## src/rtl/sync_fifo_param.sv

```systemverilog
// sync_fifo_param
//   Single-clock FIFO between a write-data producer and the memory-side
//   consumer. Depth is 2**ADDR_W. The read side is either registered
//   (FWFT=0, one cycle of read latency) or first-word-fall-through
//   (FWFT=1, the head word is shown combinationally).
//
// Ports
//   clk, rst            clock (rising edge), synchronous active-high reset
//   wr_en, wr_data      push request and data
//   rd_en               read request (standard) / pop acknowledge (FWFT)
//   rd_data, rd_valid   read data and its qualifier
//   ae_level, af_level  run-time almost-empty / almost-full thresholds
//   clr_err             clears the sticky overflow / underflow flags
//   count               words stored, 0..DEPTH
//   full, almost_full, half_full, almost_empty, empty   status flags
//   overflow, underflow sticky error flags
module sync_fifo_param #(
  parameter int DATA_W = 64,
  parameter int ADDR_W = 3,
  parameter int FWFT   = 0
) (
  input  logic              clk,
  input  logic              rst,
  input  logic              wr_en,
  input  logic [DATA_W-1:0] wr_data,
  input  logic              rd_en,
  output logic [DATA_W-1:0] rd_data,
  output logic              rd_valid,
  input  logic [ADDR_W:0]   ae_level,
  input  logic [ADDR_W:0]   af_level,
  input  logic              clr_err,
  output logic [ADDR_W:0]   count,
  output logic              full,
  output logic              almost_full,
  output logic              half_full,
  output logic              almost_empty,
  output logic              empty,
  output logic              overflow,
  output logic              underflow
);

  localparam int            DEPTH  = 2**ADDR_W;
  localparam logic [ADDR_W:0] DEPTH_C = (ADDR_W+1)'(DEPTH);
  localparam logic [ADDR_W:0] HALF_C  = (ADDR_W+1)'(DEPTH/2);

  logic [DATA_W-1:0] mem [DEPTH];

  logic [ADDR_W-1:0] wr_ptr_q, wr_ptr_d;
  logic [ADDR_W-1:0] rd_ptr_q, rd_ptr_d;
  logic [ADDR_W:0]   count_q,  count_d;
  logic              ovf_q, ovf_d;
  logic              unf_q, unf_d;
  logic              rd_acc, wr_acc;

  // Status flags come straight from the count register, so they trail an
  // accepted operation by one cycle.
  always_comb begin
    full         = (count_q == DEPTH_C);
    empty        = (count_q == '0);
    half_full    = (count_q >= HALF_C);
    almost_full  = (count_q >= af_level);
    almost_empty = (count_q <= ae_level);
  end

  // A write into a full FIFO still goes in when a read frees the slot in
  // the same edge; the read always needs a stored word.
  assign rd_acc = rd_en & ~empty;
  assign wr_acc = wr_en & (~full | rd_en);

  always_comb begin
    wr_ptr_d = wr_ptr_q;
    rd_ptr_d = rd_ptr_q;
    count_d  = count_q;
    if (wr_acc) wr_ptr_d = wr_ptr_q + ADDR_W'(1);
    if (rd_acc) rd_ptr_d = rd_ptr_q + ADDR_W'(1);
    case ({wr_acc, rd_acc})
      2'b10:   count_d = count_q + (ADDR_W+1)'(1);
      2'b01:   count_d = count_q - (ADDR_W+1)'(1);
      default: count_d = count_q;
    endcase
    // Setting beats clearing when both happen together.
    ovf_d = (wr_en & full & ~rd_en) | (ovf_q & ~clr_err);
    unf_d = (rd_en & empty)         | (unf_q & ~clr_err);
  end

  always_ff @(posedge clk) begin
    if (rst) begin
      wr_ptr_q <= '0;
      rd_ptr_q <= '0;
      count_q  <= '0;
      ovf_q    <= 1'b0;
      unf_q    <= 1'b0;
    end else begin
      wr_ptr_q <= wr_ptr_d;
      rd_ptr_q <= rd_ptr_d;
      count_q  <= count_d;
      ovf_q    <= ovf_d;
      unf_q    <= unf_d;
    end
  end

  // Storage is not reset; a write coinciding with reset is dropped.
  always_ff @(posedge clk) begin
    if (wr_acc && !rst) mem[wr_ptr_q] <= wr_data;
  end

  generate
    if (FWFT == 0) begin : g_std
      logic [DATA_W-1:0] rd_data_q;
      logic              rd_valid_q;
      // On write-while-full wr_ptr == rd_ptr; the read here sees the old
      // word because the memory update is non-blocking.
      always_ff @(posedge clk) begin
        if (rst) begin
          rd_data_q  <= '0;
          rd_valid_q <= 1'b0;
        end else begin
          if (rd_acc) rd_data_q <= mem[rd_ptr_q];
          rd_valid_q <= rd_acc;
        end
      end
      assign rd_data  = rd_data_q;
      assign rd_valid = rd_valid_q;
    end else begin : g_fwft
      assign rd_valid = ~empty;
      assign rd_data  = empty ? '0 : mem[rd_ptr_q];
    end
  endgenerate

  assign count     = count_q;
  assign overflow  = ovf_q;
  assign underflow = unf_q;

endmodule

```

## config.mk

```make
export PLATFORM = asap7
export DESIGN_NAME = sync_fifo_param
export DESIGN_NICKNAME = d
export VERILOG_FILES = /design/src/rtl/sync_fifo_param.sv
export SDC_FILE = /design/constraint.sdc
export NUM_CORES = 1
export LEC_CHECK = 0
export ABC_AREA = 1
export BUFFER_PORTS_ARGS = -buffer_cell BUFx2_ASAP7_75t_R
export CAP_MARGIN = 40
export CORE_MARGIN = 1
export CORE_UTILIZATION = 26
export CORNER = TC
export CTS_CLUSTER_SIZE = 20
export DETAILED_ROUTE_END_ITERATION = 12
export GPL_TIMING_DRIVEN = 1
export PLACE_DENSITY_LB_ADDON = 0.2
export SETUP_SLACK_MARGIN = 2.0
export SLEW_MARGIN = 20
export SYNTH_ARGS = -nofsm -noshare
export SYNTH_HDL_FRONTEND = slang
export SYNTH_SLANG_ARGS = --single-unit
```

## constraint.sdc

```tcl
# times in ps, capacitances in fF
create_clock -name clk -period 712 [get_ports clk]
set_clock_uncertainty 20 [all_clocks]
set_input_delay 106.8 -clock clk [delete_from_list [all_inputs] [get_ports clk]]
set_output_delay 106.8 -clock clk [all_outputs]
set_load 2 [all_outputs]
```

; After elaboration in Yosys (flattened, before gate mapping)
; Memory sizes are Yosys's and may differ from the RTL's. A register that Yosys moved wholly into a read port is not among the register bits.
; Cells that the tools add are included.
[word_totals]
ff_bits = 13
ram_bits = 512
input_bits = 77
output_inout_bits = 76
wordCells = 38
mem_count = 1
[classes]
addsub = 4
n_lt_le_gt_ge = 3
n_eq_ne = 3
mux = 3
n_bitwise = 14
reduce_logical = 4
[mem_list]
columns = memory, depth, word_bits, read_ports, rd_ports_with_merged_regs, wr, line
row1 = mem, 8, 64, 1, 1, 1, 46  ; logic [DATA_W-1:0] mem [DEPTH];
[op_table]
columns = cell, count
row1 = $pmux W4 S2, 1
row2 = $and A1 B1 Y1, 7
row3 = $add A3 B1 Y3 const B, 2
row4 = $add A4 B1 Y4 const B, 1
row5 = $eq A4 B4 Y1 const B, 1
row6 = $ge A4 B3 Y1 const B, 1
row7 = $ge A4 B4 Y1, 1
row8 = $le A4 B4 Y1, 1
row9 = $logic_not A4 Y1, 1
row10 = $not A1 Y1, 4
row11 = $sub A4 B1 Y4 const B, 1
row12 = $or A1 B1 Y1, 3
row13 = $eq A2 B1 Y1 const B, 1
row14 = $eq A2 B2 Y1 const B, 1
row15 = $mux W1, 2
row16 = $reduce_bool A2 Y1, 1
row17 = $logic_and A1 B1 Y1, 1
row18 = $logic_not A1 Y1, 1

; Longest topological paths before layout
; Gate-level depths: netlist of the first run.
[depth]
depth_word = 7
mapped_depth = 11
mapped_depth_nobuf = 8

; Worst setup path before layout of the first run
; OpenSTA, ideal clock, no wires.
[synth_path]
path_kind = input to register
start = input port rst
end = memory mem[0][20]
setup_ps = 20.4
arrival_time_ps = 322.0
required_time_ps = 671.6
path_slack_ps = 349.6
cell_stages = 8
n_path_buf = 3
cell_sequence = BUFx2 > INVx1 > NAND2x2 > NOR2x2 > BUFx3 > BUFx2 > AO21x1 > NAND2x1
[synth_via]
elab_chain_cells = 4
[synth_rtl]
columns = item, line
row1 = "start, declared", 23  ; input logic rst,
row2 = $logic_not A1 Y1, 104  ; if (wr_acc && !rst) mem[wr_ptr_q] <= wr_data;
row3 = $logic_and A1 B1 Y1, 104
row4 = $mux W1, 104
row5 = $mux W1 (implied by the code), 104
row6 = "end, declared", 46
; Every way passes these cells.

; Worst setup path in the final report of the first run
[layout_path]
start = register count_q[3], in the netlist count[3]
end = memory mem[1][35]
[layout_via]
elab_chain_cells = 7
[layout_rtl]
columns = item, line
row1 = "start, declared", 50  ; logic [ADDR_W:0] count_q, count_d;
row2 = "start signal, assigned", 96  ; count_q <= count_d;
row3 = $eq A4 B4 Y1, 58  ; full = (count_q == DEPTH_C);
row4 = $not A1 Y1, 68  ; assign wr_acc = wr_en & (~full | rd_en);
row5 = $or A1 B1 Y1, 68
row6 = $and A1 B1 Y1, 68
row7 = $logic_and A1 B1 Y1, 104
row8 = $mux W1, 104
row9 = $mux W1 (implied by the code), 104
; Every way passes these cells.

==> results of run 1 <==
==> worst paths after layout <==
path / startpoint / cells after the start / endpoint / slack, ps
setup / recovery: count[3] / 9 / mem[1][35] / 153
hold / removal: rst / 2 / rd_data[26] / 19
setup reg to reg: count[3] / 9 / mem[1][35] / 153
hold reg to reg: mem[0][9] / 2 / mem[0][9] / 43
==> layer usage <==
layer	vias up	track usage	wire length (um)
M7	-	0	0
M6	0	0	0
M1	12500	-	-
M3	1220	0.156	6110
M4	148	0.0136	721
M5	0	0.0101	215
M2	18900	0.202	5900
==> worst max-delay path: stages, from the launching register on <==
cell      delay [ps]
DFFHQNx1          88
INVx3             20
NAND2x2           16
NOR2x2            18
AOI21x1           41
NAND2x2           32
BUFx6f            50
BUFx6f            68
OR4x1             71
NAND2x1           13
==> registers in the layout (all words and copies together), names as in the netlist <==
name,count
underflow,1
count,4
rd_valid,1
overflow,1
rd_ptr_q,3
wr_ptr_q,3
mem,512
rd_data,64
==> cell families (layout without fill, tap and decap cells) <==
group | Yosys count | after routing
buffers and inverters | 548 | 436
and+or+nand+nor | 1375 | 1375
xor gates and xnor gates | 3 | 3
DFF | 589 | 589
adders and majority gates | 1 | 1
AOI/OAI and AO/OA | 1182 | 1182
==> report_power, final <==
part	internal, mW	switching (mW)
registers	1.36	0.132
logic	0.580	0.723
clock network	0.431	0.372
==> per-stage QoR <==
| stage | util | hold slack, ps | cell area [um2] | std cells | setup slack (ps) |
|---|---|---|---|---|---|
| global placement | 0.260 | 43.0 | 451 | 3888 | 166 |
| floorplan | - | 41.8 | 452 | 3698 | 350 |
| global route | 0.273 | 13.6 | 473 | 3972 | 146 |
| detailed placement | 0.263 | 43.1 | 456 | 3903 | 168 |
| finish | 0.273 | 18.7 | 473 | 3972 | 153 |
| CTS | 0.272 | 8.85 | 471 | 3968 | 191 |
==> layout make-up <==
| class | instances | area (um2) |
|---|---|---|
| Clock buffer | 61 | 14.8 |
| Fill cell | 7718 | 1260 |
| Tap cell | 386 | 11.3 |
| Multi-Input combinational cell | 2561 | 243 |
| Timing Repair Buffer | 219 | 24.2 |
| Clock inverter | 4 | 0.394 |
| Sequential cell | 589 | 172 |
| Inverter | 152 | 7.04 |
==> cells in the final DEF (no fill, tap or decap), drive strengths merged, types with 2 or more instances in the layout <==
master / n
AND2: 7
AO21: 642
AO22: 2
AOI21: 197
BUF: 280
DFFHQN: 589
INV: 156
NAND2: 583
NOR2: 270
OA21: 264
OA211: 2
OA22: 3
OAI21: 69
OR3: 66
OR4: 448
XOR2: 2
==> results_dict.tcl, run 1 <==
set metrics [dict create \
    critical_path.max_fanout 127 \
    synth_flop_cell "DFFHQNx1" \
    ir_drop_mv 2.16 \
    ys_top_cells_by_area "DFFHQNx1, AO21x1, NAND2x1" \
    worstSetupPathType "reg -> reg" \
    drt-total-wl_mm 12.9 \
    grtUsageTotal 0.0787 \
    cap_viol_max_count 0 \
    synthArstFlopShare 0 \
    cp-start-kind "register" \
    grt_max_degree 189 \
    status "finished, final reports clean" \
    postCtsSetupBuffers 0 \
    start_util 0.261 \
    yosys_warnings 1 \
    yosys.area_share.simple 0.281 \
    ys_types 28 \
    required_ps 774 \
    die-area_um2 1910 \
    synth_top_area_cell "DFFHQNx1" \
    ys_ff_latch 589 \
    synth_common_cells "AO21x1, DFFHQNx1, NAND2x1" \
    n_antenna_cell 0 \
    final-max-slew-violation-count 0 \
    synthAdderAreaFrac 0.000452 \
    drt-initial-drc-count 559 \
    ios 153 \
    synth_comb_area_leader "simple AND/OR/NAND/NOR gates" \
    port_buffers 152 \
    die_w_um 43.7 \
    max-slew-margin-rel 0.114 \
    first_pass_iters 4 \
    power_mw 3.60 \
    synth_nets 3776 \
    synth-xor-area-share 0.00107 \
    grt-ovfl-total 0 \
    arrival_ps 621 \
    synth_compound_area_frac 0.256 \
    core-area_um2 1730 \
    clk_pin_slew_worst_paths_ps 15 \
    power.density_nw_per_um2 7610 \
    synth_area_per_cell_um2 0.122 \
    synth_area_um2 452 \
    syn_inst 3698 \
    fmax_mhz 1790 \
    hold_viol 0 \
    clock-sinks 589 \
    hp-class "in -> reg" \
    ys_seq_area_frac 0.380 \
    fin_setup_tns_ps 0 \
    via_per_inst 8.23 \
    clk_latency_ps 100 \
    cts_resized 0 \
    clockBufferDepth 3 \
    clockRootBuffer "BUFx8" \
    fin_nets 3639 \
    ant_nets 0 \
    hold_buffers 0 \
    worst_pin_slew_ps 284 \
    grt_pass1_vias 29500 \
    critPathCaptureType "register" \
    syn2layout_area_growth_pct 4.71 \
    grt_pass1_wl_mm 18.7 \
    core.rowCount 154 \
    dr_total_vias 32700 \
    fin_crit_sh 0.785 \
    place_congestion 0.526 \
    dp_hpwl_mm 6.63 \
    drive_above_1_share 0.162 \
    rsz0062_at_grt "no" \
    synth.most_common_cell "AO21x1" \
    setup_viol 0 \
    numCtsBuffers 38 \
    p_leak_nw 421 \
    die_h_um 43.7 \
    drc 0 \
    tritoncts "built" \
    h-tree-depth 2 \
    synth_top_cell_area_share 0.380 \
    drt-wirelength-per-cell_um 3.26 \
    post-route-min-period_ps 559 \
]
No activity file was read; power rests on OpenSTA's default activity.
==> inputs of run 2 (changes only) <==
==> constraint.sdc (replaced) <==
# times in ps, capacitances in fF
create_clock -name clk -period 540 [get_ports clk]
set_clock_uncertainty 20 [all_clocks]
set_input_delay 81 -clock clk [delete_from_list [all_inputs] [get_ports clk]]
set_output_delay 81 -clock clk [all_outputs]
set_load 2 [all_outputs]
==> run 2 against run 1 <==
  * First-iteration DRC count down 17%
  * Combinational power rose by 31%
  * Design area rose by 0.20%
  * Non-clock buffer count rose by 9
  * Cell count rose by 0.15%
  * Register-to-register slack worse by 88 ps
  * Highest routed layer unchanged
==> results_dict.tcl, run 2 (same netlist as run 1, synthesis figures left out) <==
set metrics [dict create \
    status "finished, final reports clean" \
    critical_path.max_fanout 97 \
    ios 153 \
    ant_nets 0 \
    worstSetupPathType "reg -> reg" \
    grt_max_degree 160 \
    largest_reg_flops 512 \
    drt-wirelength-per-cell_um 3.26 \
    grt_pass1_wl_mm 18.7 \
    power.density_nw_per_um2 9960 \
    drive_above_1_share 0.163 \
    final_area_um2 474 \
    fin_nets 3648 \
    clockBufferDepth 3 \
    dr_total_vias 32500 \
    hold_viol 0 \
    numCtsBuffers 38 \
    rsz0062_at_grt "no" \
    nFillCells 7671 \
    port_buffers 152 \
    critPathCaptureType "register" \
    hold_depth 3 \
    drt-total-wl_mm 13.0 \
    die_h_um 43.7 \
    core.rowCount 154 \
    via_per_inst 8.16 \
    r2r_end "mem[6][22]" \
    reg2reg_depth 7 \
    p_leak_nw 423 \
    fin_setup_tns_ps 0 \
    fin_crit_sh 0.880 \
    final-max-slew-violation-count 0 \
    grt_pass1_vias 29300 \
    clockRootBuffer "BUFx8" \
    tritoncts "built" \
    place_congestion 0.521 \
    core-area_um2 1730 \
    mostFrequentLayoutCell "AO21x1" \
    max-slew-margin-rel 0.0705 \
    ff2ff_setup_slack_ps 65 \
    holdWs_ps 11.1 \
    grtUsageTotal 0.0788 \
    postCtsSetupBuffers 0 \
    hold_path_end "rd_data[25]" \
    placed_area_um2 458 \
    clock-sinks 589 \
    syn2layout_area_growth_pct 4.92 \
    cap_viol_max_count 0 \
    hp-class "in -> reg" \
    fmax_mhz 2100 \
    setup_viol 0 \
    ir_drop_mv 3.27 \
    grt-ovfl-total 0 \
    h-tree-depth 2 \
    layout_common_cells "AO21x1, DFFHQNx1, NAND2x1" \
    start_util 0.261 \
    clk_latency_ps 100 \
    post-route-min-period_ps 475 \
    clk_pin_slew_worst_paths_ps 17 \
    first_pass_iters 4 \
    n_antenna_cell 0 \
    dp_hpwl_mm 6.65 \
    worst_pin_slew_ps 297 \
    drt-initial-drc-count 466 \
    die-area_um2 1910 \
    regMostFlops "mem" \
    hold_start "rst" \
    rr_startpoint "count[1]" \
    cp-start-kind "register" \
    drc 0 \
    required_ps 603 \
    power_mw 4.72 \
    fin_util 0.274 \
    die_w_um 43.7 \
    cts_resized 0 \
    hold_buffers 4 \
    arrival_ps 538 \
]
## run 2: cell count changes in the layout (fill, tap and decap cells not counted)
cell,before,now
BUFx2,160,161
BUFx10,12,9
INVx3,5,4
BUFx24,9,14
CKINVDCx6p67,0,1
BUFx3,20,19
INVx8,1,2
BUFx16f,43,36
BUFx4f,6,7
BUFx12f,2,0
BUFx6f,23,34
## run 2: worst max path at each step
stage / slack, ps / cells past startpoint / from / endpoint
6_report: 65 / 7 / count[1] / mem[6][22]
4_1_cts: 110 / 9 / count[3] / mem[7][51]
2_1_floorplan: 203 / 8 / rst / mem[0][20]
3_3_place_gp: 115 / 9 / count[3] / mem[1][52]
3_5_place_dp: 116 / 9 / count[3] / mem[1][52]
5_1_grt: 72 / 8 / count[1] / mem[6][34]
## run 2: power breakdown
| part | total (mW) | leakage (nW) | internal [mW] | switching (mW) |
|---|---|---|---|---|
| Combinational | 1.70 | 270 | 0.751 | 0.944 |
| Sequential | 1.97 | 131 | 1.79 | 0.175 |
| Clock | 1.05 | 22.7 | 0.553 | 0.499 |
| Total | 4.72 | 423 | 3.10 | 1.62 |
## run 2: final cells by class
type                       instances  area (um2)  area share
multi-input combinational       2561         243       0.513
sequential                       589         172       0.363
timing repair buffer             228        25.3      0.0533
clock buffer                      57        14.3      0.0302
tap                              386        11.3      0.0238
inverter                         152        7.04      0.0149
clock inverter                     5       0.816     0.00172
## run 2: per-layer routing
| layer | vias to the layer above | wire, um | global-route usage |
|---|---|---|---|
| M1 | 12500 | - | - |
| M2 | 18700 | 5740 | 0.197 |
| M3 | 1130 | 6290 | 0.161 |
| M4 | 160 | 706 | 0.0128 |
| M5 | 0 | 224 | 0.0112 |
| M6 | 0 | 0 | 0 |
| M7 | - | 0 | 0 |
## run 2: per-stage QoR
| stage | std cells | setup slack, ps |
|---|---|---|
| 2_1_floorplan | 3698 | 203 |
| 3_3_place_gp | 3898 | 115 |
| 3_5_place_dp | 3911 | 116 |
| 4_1_cts | 3977 | 110 |
| 5_1_grt | 3978 | 71.7 |
| 6_report | 3978 | 64.7 |
## run 2: critical path, stage by stage (launching register included)
cell and delay [ps]:
DFFHQNx1 68, NAND2x1 41, NOR2x2 23, AOI21x1 39, NAND2x2 42, BUFx6f 39, OR4x1 80, NAND2x1 13
